<file path="config.mk">
export PLATFORM = asap7
export DESIGN_NAME = exe_pipe_unit
export DESIGN_NICKNAME = d
export VERILOG_FILES = /design/src/rtl/exe_pkg.sv /design/src/rtl/exe_alu.sv /design/src/rtl/exe_pipe_unit.sv
export SDC_FILE = /design/constraint.sdc
export NUM_CORES = 1
export LEC_CHECK = 0
export BUFFER_PORTS_ARGS = -buffer_cell BUFx3_ASAP7_75t_R
export CORE_ASPECT_RATIO = 2
export CORE_MARGIN = 0.75
export CORE_UTILIZATION = 30
export CORNER = WC
export CTS_CLUSTER_DIAMETER = 8
export DETAILED_ROUTE_END_ITERATION = 10
export PLACE_DENSITY = 0.51
export SETUP_SLACK_MARGIN = 30.0
export SYNTH_ARGS = -nofsm -noshare
export SYNTH_HDL_FRONTEND = slang
export SYNTH_SLANG_ARGS = --single-unit
</file>
<file path="constraint.sdc">
# times in ps, capacitances in fF
create_clock -name clk -period 1150 [get_ports clk]
set_input_delay 172.5 -clock clk [delete_from_list [all_inputs] [get_ports clk]]
set_output_delay 172.5 -clock clk [all_outputs]
set_load 2 [all_outputs]
</file>
<file path="src/rtl/exe_pkg.sv">
// Shared definitions for the execute pipeline unit: op-select bit positions,
// FSM states, shift kinds and sideband widths.
package exe_pkg;

  localparam int EXE_FUN_W = 19;
  localparam int WB_SEL_W  = 3;

  localparam int FN_ADD   = 18;
  localparam int FN_SUB   = 17;
  localparam int FN_AND   = 16;
  localparam int FN_OR    = 15;
  localparam int FN_XOR   = 14;
  localparam int FN_SLL   = 13;
  localparam int FN_SRL   = 12;
  localparam int FN_SRA   = 11;
  localparam int FN_SLT   = 10;
  localparam int FN_SLTU  = 9;
  localparam int FN_BEQ   = 8;
  localparam int FN_BNE   = 7;
  localparam int FN_BGE   = 6;
  localparam int FN_BGEU  = 5;
  localparam int FN_BLT   = 4;
  localparam int FN_BLTU  = 3;
  localparam int FN_JALR  = 2;
  localparam int FN_COPY1 = 1;
  localparam int FN_X     = 0;

  typedef enum logic {
    ST_IDLE  = 1'b0,
    ST_SHIFT = 1'b1
  } state_t;

  typedef enum logic [1:0] {
    SH_SLL = 2'd0,
    SH_SRL = 2'd1,
    SH_SRA = 2'd2
  } sh_kind_t;

  // Malformed selects (none or several bits set) must decode as X.
  function automatic logic is_onehot(input logic [EXE_FUN_W-1:0] f);
    return ($countones(f) == 32'sd1);
  endfunction

endpackage

</file>
<file path="src/rtl/exe_alu.sv">
// Combinational result and branch-compare logic for one decoded exe_fun.
module exe_alu
  import exe_pkg::*;
#(
  parameter int XLEN = 32
) (
  input  logic [XLEN-1:0]      op1,
  input  logic [XLEN-1:0]      op2,
  input  logic [EXE_FUN_W-1:0] exe_fun,
  output logic [XLEN-1:0]      result,
  output logic                 br_taken
);

  localparam int SW = $clog2(XLEN);

  logic [EXE_FUN_W-1:0] w_fun;
  logic [XLEN-1:0]      w_sum;
  logic [XLEN-1:0]      w_diff;
  logic [SW-1:0]        w_shamt;
  logic                 w_eq;
  logic                 w_lt;
  logic                 w_ltu;

  assign w_fun   = is_onehot(exe_fun) ? exe_fun : {EXE_FUN_W{1'b0}};
  assign w_sum   = op1 + op2;
  assign w_diff  = op1 - op2;
  assign w_shamt = op2[SW-1:0];
  assign w_eq    = (op1 == op2);
  assign w_lt    = ($signed(op1) < $signed(op2));
  assign w_ltu   = (op1 < op2);

  // Result/branch select; an all-zero w_fun falls through to the X behaviour.
  always_comb begin
    result   = {XLEN{1'b0}};
    br_taken = 1'b0;
    case (1'b1)
      w_fun[FN_ADD]:   result   = w_sum;
      w_fun[FN_SUB]:   result   = w_diff;
      w_fun[FN_AND]:   result   = op1 & op2;
      w_fun[FN_OR]:    result   = op1 | op2;
      w_fun[FN_XOR]:   result   = op1 ^ op2;
      w_fun[FN_SLL]:   result   = op1 << w_shamt;
      w_fun[FN_SRL]:   result   = op1 >> w_shamt;
      w_fun[FN_SRA]:   result   = $signed(op1) >>> w_shamt;
      w_fun[FN_SLT]:   result   = {{(XLEN-1){1'b0}}, w_lt};
      w_fun[FN_SLTU]:  result   = {{(XLEN-1){1'b0}}, w_ltu};
      w_fun[FN_BEQ]:   br_taken = w_eq;
      w_fun[FN_BNE]:   br_taken = !w_eq;
      w_fun[FN_BGE]:   br_taken = !w_lt;
      w_fun[FN_BGEU]:  br_taken = !w_ltu;
      w_fun[FN_BLT]:   br_taken = w_lt;
      w_fun[FN_BLTU]:  br_taken = w_ltu;
      w_fun[FN_JALR]:  result   = {w_sum[XLEN-1:1], 1'b0};
      w_fun[FN_COPY1]: result   = op1;
      default: begin
        result   = {XLEN{1'b0}};
        br_taken = 1'b0;
      end
    endcase
  end

endmodule

</file>
<file path="src/rtl/exe_pipe_unit.sv">
// Execute stage: valid/ready handshake, optional bit-serial shifter and a
// registered result/sideband stage that holds under backpressure.
module exe_pipe_unit
  import exe_pkg::*;
#(
  parameter int XLEN         = 32,
  parameter int SERIAL_SHIFT = 0
) (
  input  logic                 clk,
  input  logic                 rst,
  input  logic                 in_valid,
  output logic                 in_ready,
  input  logic [XLEN-1:0]      op1,
  input  logic [XLEN-1:0]      op2,
  input  logic [EXE_FUN_W-1:0] exe_fun,
  input  logic [4:0]           rd,
  input  logic                 rd_wen,
  input  logic                 mem_we,
  input  logic                 mem_re,
  input  logic [WB_SEL_W-1:0]  wb_sel,
  input  logic                 flush,
  output logic                 out_valid,
  input  logic                 out_ready,
  output logic [XLEN-1:0]      alu_result,
  output logic                 br_taken,
  output logic [4:0]           rd_o,
  output logic                 rd_wen_o,
  output logic                 mem_we_o,
  output logic                 mem_re_o,
  output logic [WB_SEL_W-1:0]  wb_sel_o
);

  localparam int SW = $clog2(XLEN);
  localparam logic [SW-1:0] CNT_ONE = {{(SW-1){1'b0}}, 1'b1};

  state_t                r_state;
  logic [SW-1:0]         r_cnt;
  logic [XLEN-1:0]       r_shreg;
  sh_kind_t              r_sk;
  logic                  r_out_valid;
  logic [XLEN-1:0]       r_result;
  logic                  r_br;
  logic [4:0]            r_rd;
  logic                  r_rd_wen;
  logic                  r_mem_we;
  logic                  r_mem_re;
  logic [WB_SEL_W-1:0]   r_wb_sel;

  logic [XLEN-1:0]       w_alu_result;
  logic                  w_alu_br;
  logic                  w_in_ready;
  logic                  w_accept;
  logic                  w_is_shift;
  logic                  w_ser_start;
  logic [SW-1:0]         w_shamt;
  sh_kind_t              w_sk;
  logic [XLEN-1:0]       w_sh_next;

  exe_alu #(.XLEN(XLEN)) u_alu (
    .op1      (op1),
    .op2      (op2),
    .exe_fun  (exe_fun),
    .result   (w_alu_result),
    .br_taken (w_alu_br)
  );

  assign w_in_ready  = (r_state == ST_IDLE) && (!r_out_valid || out_ready) && !flush;
  assign w_accept    = in_valid && w_in_ready;
  assign w_shamt     = op2[SW-1:0];
  assign w_is_shift  = is_onehot(exe_fun) &&
                       (exe_fun[FN_SLL] || exe_fun[FN_SRL] || exe_fun[FN_SRA]);
  // Zero-distance shifts take the single-cycle path through the ALU.
  assign w_ser_start = (SERIAL_SHIFT != 32'sd0) && w_is_shift && (w_shamt != {SW{1'b0}});

  // Shift kind captured at accept for the serial engine.
  always_comb begin
    w_sk = SH_SRA;
    if (exe_fun[FN_SLL]) begin
      w_sk = SH_SLL;
    end else if (exe_fun[FN_SRL]) begin
      w_sk = SH_SRL;
    end else begin
      w_sk = SH_SRA;
    end
  end

  // One-bit step of the serial shifter.
  always_comb begin
    w_sh_next = r_shreg;
    case (r_sk)
      SH_SLL:  w_sh_next = {r_shreg[XLEN-2:0], 1'b0};
      SH_SRL:  w_sh_next = {1'b0, r_shreg[XLEN-1:1]};
      SH_SRA:  w_sh_next = {r_shreg[XLEN-1], r_shreg[XLEN-1:1]};
      default: w_sh_next = r_shreg;
    endcase
  end

  // FSM, serial shift sequencing and output register.
  always_ff @(posedge clk or posedge rst) begin
    if (rst) begin
      r_state     <= ST_IDLE;
      r_cnt       <= {SW{1'b0}};
      r_shreg     <= {XLEN{1'b0}};
      r_sk        <= SH_SLL;
      r_out_valid <= 1'b0;
      r_result    <= {XLEN{1'b0}};
      r_br        <= 1'b0;
      r_rd        <= 5'd0;
      r_rd_wen    <= 1'b0;
      r_mem_we    <= 1'b0;
      r_mem_re    <= 1'b0;
      r_wb_sel    <= {WB_SEL_W{1'b0}};
    end else if (flush) begin
      r_state     <= ST_IDLE;
      r_cnt       <= {SW{1'b0}};
      r_out_valid <= 1'b0;
    end else begin
      case (r_state)
        ST_IDLE: begin
          if (w_accept) begin
            r_result <= w_alu_result;
            r_br     <= w_alu_br;
            r_rd     <= rd;
            r_rd_wen <= rd_wen;
            r_mem_we <= mem_we;
            r_mem_re <= mem_re;
            r_wb_sel <= wb_sel;
            if (w_ser_start) begin
              r_state     <= ST_SHIFT;
              r_cnt       <= w_shamt;
              r_shreg     <= op1;
              r_sk        <= w_sk;
              r_out_valid <= 1'b0;
            end else begin
              r_out_valid <= 1'b1;
            end
          end else if (out_ready) begin
            r_out_valid <= 1'b0;
          end
        end
        ST_SHIFT: begin
          r_shreg <= w_sh_next;
          r_cnt   <= r_cnt - CNT_ONE;
          if (r_cnt == CNT_ONE) begin
            r_state     <= ST_IDLE;
            r_result    <= w_sh_next;
            r_out_valid <= 1'b1;
          end
        end
        default: r_state <= ST_IDLE;
      endcase
    end
  end

  assign in_ready   = w_in_ready;
  assign out_valid  = r_out_valid;
  assign alu_result = r_result;
  assign br_taken   = r_br;
  assign rd_o       = r_rd;
  assign rd_wen_o   = r_rd_wen;
  assign mem_we_o   = r_mem_we;
  assign mem_re_o   = r_mem_re;
  assign wb_sel_o   = r_wb_sel;

endmodule

</file>
After elaboration in Yosys (flattened, before gate mapping) --
Index checks and enable logic that the tools add are counted. W data, S select, Z words.
Storage, ports and cells: bits in registers 82, bits in latches 0, memory bits (writable) 0, ROM bits 0, output and inout port bits 46, memories 0
Cells by class: add/subtract/negate cells 21, multiply operators 0, divide/modulo/power cells 0, $lt $le $gt $ge 2, equal/unequal tests 8, shift operators 3, muxes and demuxes 49, bitwise logic cells 5, reductions and logical operators 13
Operators by type and width (number):
- $mux W32 | 20
- $add A32 B32 Y32 | 8
- $lt A32 B32 Y1 | 2
- $pmux W32 S2 | 1
- $add A2 B32 Y32 | 1
- $add A32 B1 Y32 | 1
- $and A32 B32 Y32 | 1
- $eq A32 B2 Y1 const B | 1
- $eq A32 B32 Y1 | 1
- $or A32 B32 Y32 | 1
- $shl A32 B5 Y32 | 1
- $shr A32 B5 Y32 | 1
- $sshr A32 B5 Y32 | 1
- $sub A32 B32 Y32 | 1
- $xor A32 B32 Y32 | 1
- $mux W31 | 1
- $mux W1 | 22
- $mux W19 | 1
- $add A1 B1 Y2 | 9
- $mux W5 | 2
- $reduce_and A3 Y1 | 2
- $eq A5 B1 Y1 const B | 1
- $logic_not A1 Y1 | 5
- $sub A5 B1 Y5 const B | 1
- other kinds (9) | 15

Logic depth before layout (Yosys ltp) --
Gate-level depths: netlist (run 1).
depth after elaboration 27, mapped depth 21, gate-level depth less buffers 15

Modules after synthesis --
A second synthesis (run 1) with hierarchy kept.
Second synthesis, totals: cells, all modules 1822, area total of the unflattened synthesis 199.207 um^2
Modules (own cells, without submodules):
- exe_alu | times used 1, cells an instance 1595, area each 164.987 um^2, seq. area each 0.000 um^2
- exe_pipe_unit | times used 1, cells an instance 227, area each 34.219 um^2, seq. area each 19.333 um^2

Least setup slack after synthesis (run 1) --
Ideal clock, no wire load.
kind input to register, start in exe_fun[2], end reg r_result[25] (netlist: alu_result[25]), arrival time 1000.9 ps, slack 109.7 ps, stages 17, buffers on the path 4, path through BUFx3 > BUFx2 > XOR2x2 > FAx1 > AND2x2 > OA21x2 > OR4x1 > AOI21x1 > AND3x1 > BUFx6f > BUFx6f > AND2x2 > AOI21x1 > OA211x2 > OA211x2 > OA222x2 > OAI22x1
Between the ends: cells in the longest elaborated chain, start to end 27
RTL lines:
- from (decl) | line exe_pipe_unit.sv:15 | input logic [EXE_FUN_W-1:0] exe_fun,
- $add A1 B1 Y2 (implied by the code) | line exe_pkg.sv:41 | return ($countones(f) == 32'sd1);
- $add A2 B32 Y32 (implied by the code) | line exe_pkg.sv:41
- $add A32 B32 Y32 (implied by the code) (3 in a row) | line exe_pkg.sv:41
- $eq A32 B2 Y1 | line exe_pkg.sv:41
- $mux W19 (*) | line exe_alu.sv:24 | assign w_fun = is_onehot(exe_fun) ? exe_fun : {EXE_FUN_W{1'b0}};
- $mux W32 (17 in a row) | line exe_alu.sv:36 | case (1'b1)
- $mux W32 (*) | line exe_alu.sv:36
- $mux W32 (*) | line exe_pipe_unit.sv:120 | if (w_accept) begin
- $pmux W32 S2 (*) | line exe_pipe_unit.sv:118 | case (r_state)
- to (signal assigned) | line exe_pipe_unit.sv:106 | r_result <= {XLEN{1'b0}};
- to (signal assigned) | line exe_pipe_unit.sv:121 | r_result <= w_alu_result;
- to (signal assigned) | line exe_pipe_unit.sv:146 | r_result <= w_sh_next;
- to (decl) | line exe_pipe_unit.sv:41 | logic [XLEN-1:0] r_result;
Mark *: on every way between the ends. The rest lies on a longest branch, timed or not. The select of a mux whose other input is x is not followed. A chain may end at the register's enable or synchronous reset.

Worst setup path after layout (run 1) --
start in exe_fun[10], end reg r_result[11] (netlist: alu_result[11])
Between the ends: cells in the longest elaborated chain, start to end 27
RTL lines (line):
- $add A1 B1 Y2 (implied by the code) | exe_pkg.sv:41
- $add A32 B32 Y32 (implied by the code) (4 in a row) | exe_pkg.sv:41
- $eq A32 B2 Y1 | exe_pkg.sv:41
- $mux W19 (*) | exe_alu.sv:24
- $mux W32 (17 in a row) | exe_alu.sv:36
- $mux W32 (*) | exe_alu.sv:36
- $mux W32 (*) | exe_pipe_unit.sv:120
- $pmux W32 S2 (*) | exe_pipe_unit.sv:118
Marks and branches as above.

==> results of run 1 <==
-- sequential cells by signal (all words and copies together) (netlist names) --
register and cells:
alu_result 32, br_taken 1, mem_re_o 1, mem_we_o 1, out_valid 1, r_cnt 5, r_state 1, rd_o 5
rd_wen_o 1, wb_sel_o 3
-- final timing paths --
path | from | to | slack (ps) | depth (start not counted)
worst min-delay path | alu_result[20] | alu_result[20] | 86 | 1
min in group asynchronous | rst | alu_result[20] | 130 | 2
worst min register to register | alu_result[20] | alu_result[20] | 86 | 1
max in group asynchronous | rst | r_cnt[1] | 828 | 3
worst max register to register | r_state | alu_result[10] | 485 | 9
worst max-delay path | exe_fun[10] | alu_result[11] | 155 | 19
-- metrics by stage --
stage	utilization (%)	area, um^2	hold slack [ps]
2_1_floorplan	-	208	79.5
3_3_place_gp	32.3	219	83.7
5_1_grt	32.4	220	88.8
6_report	32.4	220	86.1
4_1_cts	32.4	220	85.0
3_5_place_dp	32.3	219	85.3
-- Yosys cell counts, types with 6 or more instances --
cell / count
AND2x2: 115
AO21x1: 221
AND4x1: 17
XOR2x2: 54
AND3x1: 56
INVx1: 150
AO221x1: 44
OA21x2: 154
NOR3x1: 7
BUFx3: 17
AOI22x1: 10
BUFx2: 156
DFFASRHQNx1: 51
XNOR2x2: 53
NAND2x1: 123
AO22x1: 16
OA22x2: 13
AO31x2: 12
OA211x2: 128
AO32x1: 43
FAx1: 6
AOI211x1: 16
OR3x1: 90
AOI21x1: 43
OR2x2: 45
NOR2x1: 60
OAI22x1: 11
OAI21x1: 43
MAJx2: 60
OR4x1: 23
-- kinds of logic (layout without fill, tap and decap cells) --
logic type,count (synthesis),after routing,share of synthesized area (%)
AOI/OAI and AO/OA,782,782,43.5
adders and majority gates,66,66,4.42
and+or+nand+nor,553,553,24.5
other,1,51,0.0213
DFF,51,51,9.40
xor gates and xnor gates,107,107,8.35
buffers and inverters,329,349,9.83
-- layer usage --
layer  track usage, %  wire length, um
M2               21.8             2450
M3               30.3             4680
M4               1.70              608
M5               7.18              721
M6                  0                0
M7                  0                0
-- final cells by class --
cell class / count / area [um^2] / share of cell area, %
multi-input combinational: 1508 / 166 / 75.5
sequential: 51 / 19.3 / 8.79
clock inverter: 2 / 0.190 / 0.0861
clock buffer: 6 / 1.05 / 0.477
timing repair buffer: 190 / 16.6 / 7.54
inverter: 151 / 6.69 / 3.04
tie: 51 / 2.23 / 1.01
tap: 272 / 7.93 / 3.60
-- power breakdown --
group	internal (W)	switching (W)	total, W
clock network	0.0000148	0.0000162	0.0000309
registers	0.0000292	0.000000884	0.0000302
logic	0.0000791	0.0000935	0.000175
-- worst reg2reg max path, delay by kind of cell (launching register included) --
| kind | cells | stage delay [ps] |
|---|---|---|
| DFF | 1 | 123 |
| and+or+nand+nor | 4 | 243 |
| AOI/OAI and AO/OA | 5 | 274 |
==> results.yml, run 1 <==
critical_path:
  crit_family: "simple AND/OR/NAND/NOR gates"
  critPathMaxFanout: 23
  critPathCaptureType: "register"
  crit_type: "input pin to register"
  crit_buf_inv: 5
  crit_path_frequent_cell: "BUFx6f"
  cp_cell_sequence: "BUFx3, XNOR2x2, XOR2x2, FAx1, BUFx2, AND2x2, OA21x2, OR4x1, AOI21x1, AND3x1, BUFx6f, BUFx6f, BUFx6f, AND3x1, NAND2x1, OA211x2, OAI21x1, AO22x1, AO222x2"
  slowest_stage: "XNOR2x2"
  arrival_ps: 1043
  start_kind: "input pin"
  slowest_delay_ps: 69
  cp.required_ps: 1198
outcome:
  outcome: "finished clean"
routing:
  num_vias: 19800
  wirelength_um: 8460
  postRouteAntennaNets: 0
  drt-wirelength-per-cell_um: 3.79
  via_per_inst: 8.86
  drcViolationCount: 0
  drt-pass1-iter-count: 4
  drt_iter0_drc: 558
floorplan:
  num_rows: 136
  dieArea_um2: 771
  die_y_um: 38.5
  initial_core_util_pct: 30.3
  fp.dieW_um: 20.0
  ios: 145
  core-area_um2: 678
clock_network:
  cts_buffer_depth: 2
  post-cts-setup-buffers: 0
  cts_tree: "built"
  cts_inserted_buffers: 5
  post_cts_resized: 0
  htreeDepth: 2
  clock-sinks: 51
  clock_latency_ps: 73
  hold_buffers: 0
  cts_root_buf: "BUFx8"
  path_clk_slew_ps: 30
flow_run:
  cap_violations: 0
synth:
  ys_types: 45
  seq_area_frac_synth_pct: 9.40
  synth_area_um2: 206
  synth_area_leader_cell: "AO21x1"
  yosys_register_bits: 51
  synthTopCellsByArea: "AO21x1 9.4%, DFFASRHQNx1 9.4%, OA21x2 7.6%"
  yosys_warnings: 1
  synth_ff_type: "DFFASRHQNx1"
  syn_inst: 1889
  yosysTopAreaCellShare_pct: 9.40
  synthArstFlopShare_pct: 100
  avgSynthCellArea_um2: 0.109
cells_and_area:
  drive_above_1_share_pct: 44.2
  diodes: 0
  fill_cells: 3472
  mostFrequentLayoutCells: "221 x AO21x1, 154 x OA21x2, 151 x BUFx3"
  finalNetCount: 2063
  layoutNonFillerInstCount: 2231
  area_growth_pct: 7.02
  layout_commonest_cell: "AO21x1"
timing:
  slew_viol_final: 0
  max_clock_freq_ghz: 1.00
  setup_violations: 0
  timing.slew.headroom_pct: 23.0
  finalSetupTns_ps: 0
  period_needed_ps: 995
  hold_violations: 0
  rsz0062_at_grt: "no"
  clock_skew_ps: 2.96
  fin_ws_ps: 155
  min_period_over_period_pct: 86.5
  worst-slew-pin-transition_ps: 246
pwr:
  ir_drop_v: 0.000606
  pwr_density_cell_nw_per_um2: 1070
  power_w: 0.000236
  power.leakage_nw: 2590
grt:
  grt_usage_pct: 12.7
  grt_max_degree: 71
  grt_first_pass_wirelength_um: 11600
  first_global_vias: 17600
  overflow: 0
placement:
  dp_hpwl_um: 7030
  port_buffers: 144
  place_congestion: 0.634
  numPlacedInstances: 2223
  place_ws_ps: 84.4
hold_path:
  hold_path.class: "register to register"
Power figures use the tool's default switching activity.
==> run 2, diff against run 1 <==
Settings changed: CTS_BUF_LIST from default to BUFx16f_ASAP7_75t_R.
==> run 2 against run 1 <==
Compared with the run above: total power rose by 5.0%; global-route usage about the same; flip-flop and latch count stayed put; die area unchanged; clock-buffer cell count is 1 lower; setup slack worse by 18 ps; core utilization is 0.090 points higher.
==> results.yml, run 2 (same netlist as run 1, synthesis figures left out) <==
placement:
  port_buffers: 144
  numPlacedInstances: 2223
  place_ws_ps: 84.4
  dp_hpwl_um: 7030
  place_congestion: 0.634
timing:
  timing.slew.headroom_pct: 21.4
  hold_violations: 0
  slew_viol_final: 0
  min_period_over_period_pct: 88.1
  setup_violations: 0
  rsz0062_at_grt: "no"
  max_clock_freq_ghz: 0.987
  period_needed_ps: 1013
  worst-slew-pin-transition_ps: 252
  clock_skew_ps: 2.65
  fin_ws_ps: 137
  finalSetupTns_ps: 0
clock_network:
  clock-sinks: 51
  cts_tree: "built"
  cts_buffer_depth: 2
  hold_buffers: 0
  cts_root_buf: "BUFx16f"
  post_cts_resized: 0
  post-cts-setup-buffers: 0
  path_clk_slew_ps: 19
  htreeDepth: 2
  clock_latency_ps: 59
  cts_inserted_buffers: 5
routing:
  drt_iter0_drc: 580
  drt-pass1-iter-count: 5
  via_per_inst: 8.86
  num_vias: 19800
  drt-wirelength-per-cell_um: 3.79
  postRouteAntennaNets: 0
  m3_length_um: 4680
  wirelength_um: 8460
  dr_wl_m4_um: 613
  drcViolationCount: 0
  wl_m2_um: 2440
pwr:
  internal-power_w: 0.000133
  p_comb_share_pct: 70.6
  power_frac_clock_pct: 17.2
  p_sw_share_pct: 45.3
  p_switching_w: 0.000112
  pwr_density_cell_nw_per_um2: 1120
  ir_drop_v: 0.000637
  share_seq_of_total_power_pct: 12.2
  power.leakage_nw: 2610
cells_and_area:
  area_growth_pct: 7.32
  layoutNonFillerInstCount: 2231
  layout_commonest_cell: "AO21x1"
  mostFrequentLayoutCells: "221 x AO21x1, 154 x OA21x2, 151 x BUFx3"
  finalNetCount: 2063
  fill_cells: 3466
  largest_reg_flops: 32
  multi_input_area_um2: 166
  seq_area_um2: 19.3
  diodes: 0
  drive_above_1_share_pct: 44.2
floorplan:
  initial_core_util_pct: 30.3
  num_rows: 136
  die_y_um: 38.5
  ios: 145
  dieArea_um2: 771
  core-area_um2: 678
  fp.dieW_um: 20.0
critical_path:
  critPathCaptureType: "register"
  crit_type: "input pin to register"
  critPathMaxFanout: 23
  reg2reg_to: "alu_result[10]"
  cp.required_ps: 1180
  reg2regPathDepth: 9
  r2r_start: "r_state"
  critPathLaunch: "exe_fun[10]"
  rrSetupSlack_ps: 484
  cp_cell_sequence: "BUFx3, XNOR2x2, XOR2x2, FAx1, BUFx2, AND2x2, OA21x2, OR4x1, AOI21x1, AND3x1, BUFx6f, BUFx6f, BUFx6f, AND3x1, NAND2x1, OA211x2, OAI21x1, AO22x1, AO222x2"
  crit_path_frequent_cell: "BUFx6f"
  start_kind: "input pin"
  crit_end: "alu_result[11]"
  arrival_ps: 1043
  slowest_stage: "XNOR2x2"
  slowest_delay_ps: 69
grt:
  first_global_vias: 17600
  grt_first_pass_wirelength_um: 11600
  grt_usage_pct: 12.7
  overflow: 0
  grt_max_degree: 71
flow_run:
  cap_violations: 0
outcome:
  outcome: "finished clean"
hold_path:
  hold_path.class: "register to register"
## run 2: cell type report
| cell class | count | share of cell area (%) |
|---|---|---|
| sequential | 51 | 8.76 |
| timing repair buffer | 190 | 7.52 |
| clock buffer | 5 | 0.727 |
| inverter | 151 | 3.03 |
| clock inverter | 3 | 0.112 |
| multi-input combinational | 1508 | 75.2 |
| tie | 51 | 1.01 |
| tap | 272 | 3.59 |
## run 2: how the worst min path moves through the flow
stage | depth (start not counted) | startpoint | endpoint
finish | 1 | alu_result[20] | alu_result[20]
global route | 1 | alu_result[20] | alu_result[20]
CTS | 1 | alu_result[20] | alu_result[20]
detailed placement | 1 | alu_result[20] | alu_result[20]
global placement | 1 | alu_result[20] | alu_result[20]
floorplan | 1 | alu_result[25] | alu_result[25]
## run 2: metal layers
layer	vias up	global-route usage [%]	part of all wire, %
M7	-	0	0
M6	0	0	0
M5	0	7.11	8.6
M4	278	1.70	7.2
M3	1458	30.4	55
M2	11100	21.8	29
M1	6955	-	-
## run 2: worst max-delay path: cells and delay by family
| kind | cells | cell delay, ps |
|---|---|---|
| and+or+nand+nor | 5 | 228 |
| AOI/OAI and AO/OA | 6 | 223 |
| buffers and inverters | 5 | 219 |
| xor gates and xnor gates | 2 | 126 |
| adders and majority gates | 1 | 57 |
## run 2: power groups by stage
stage               sequential, W   clock, W  combinational [W]
CTS                     0.0000304  0.0000432           0.000173
global placement        0.0000309          0           0.000172
detailed placement      0.0000309          0           0.000172
floorplan               0.0000308          0           0.000139
finish                  0.0000304  0.0000426           0.000175
global route            0.0000305  0.0000445           0.000180
## run 2: stage by stage
step	hold slack, ps	utilization (%)	total power, W	instance area (um^2)
global placement	83.7	32.3	0.000203	219
global route	88.9	32.5	0.000255	221
finish	86.0	32.5	0.000248	221
CTS	85.2	32.5	0.000246	221
detailed placement	85.3	32.3	0.000203	219
floorplan	79.5	-	0.000170	208
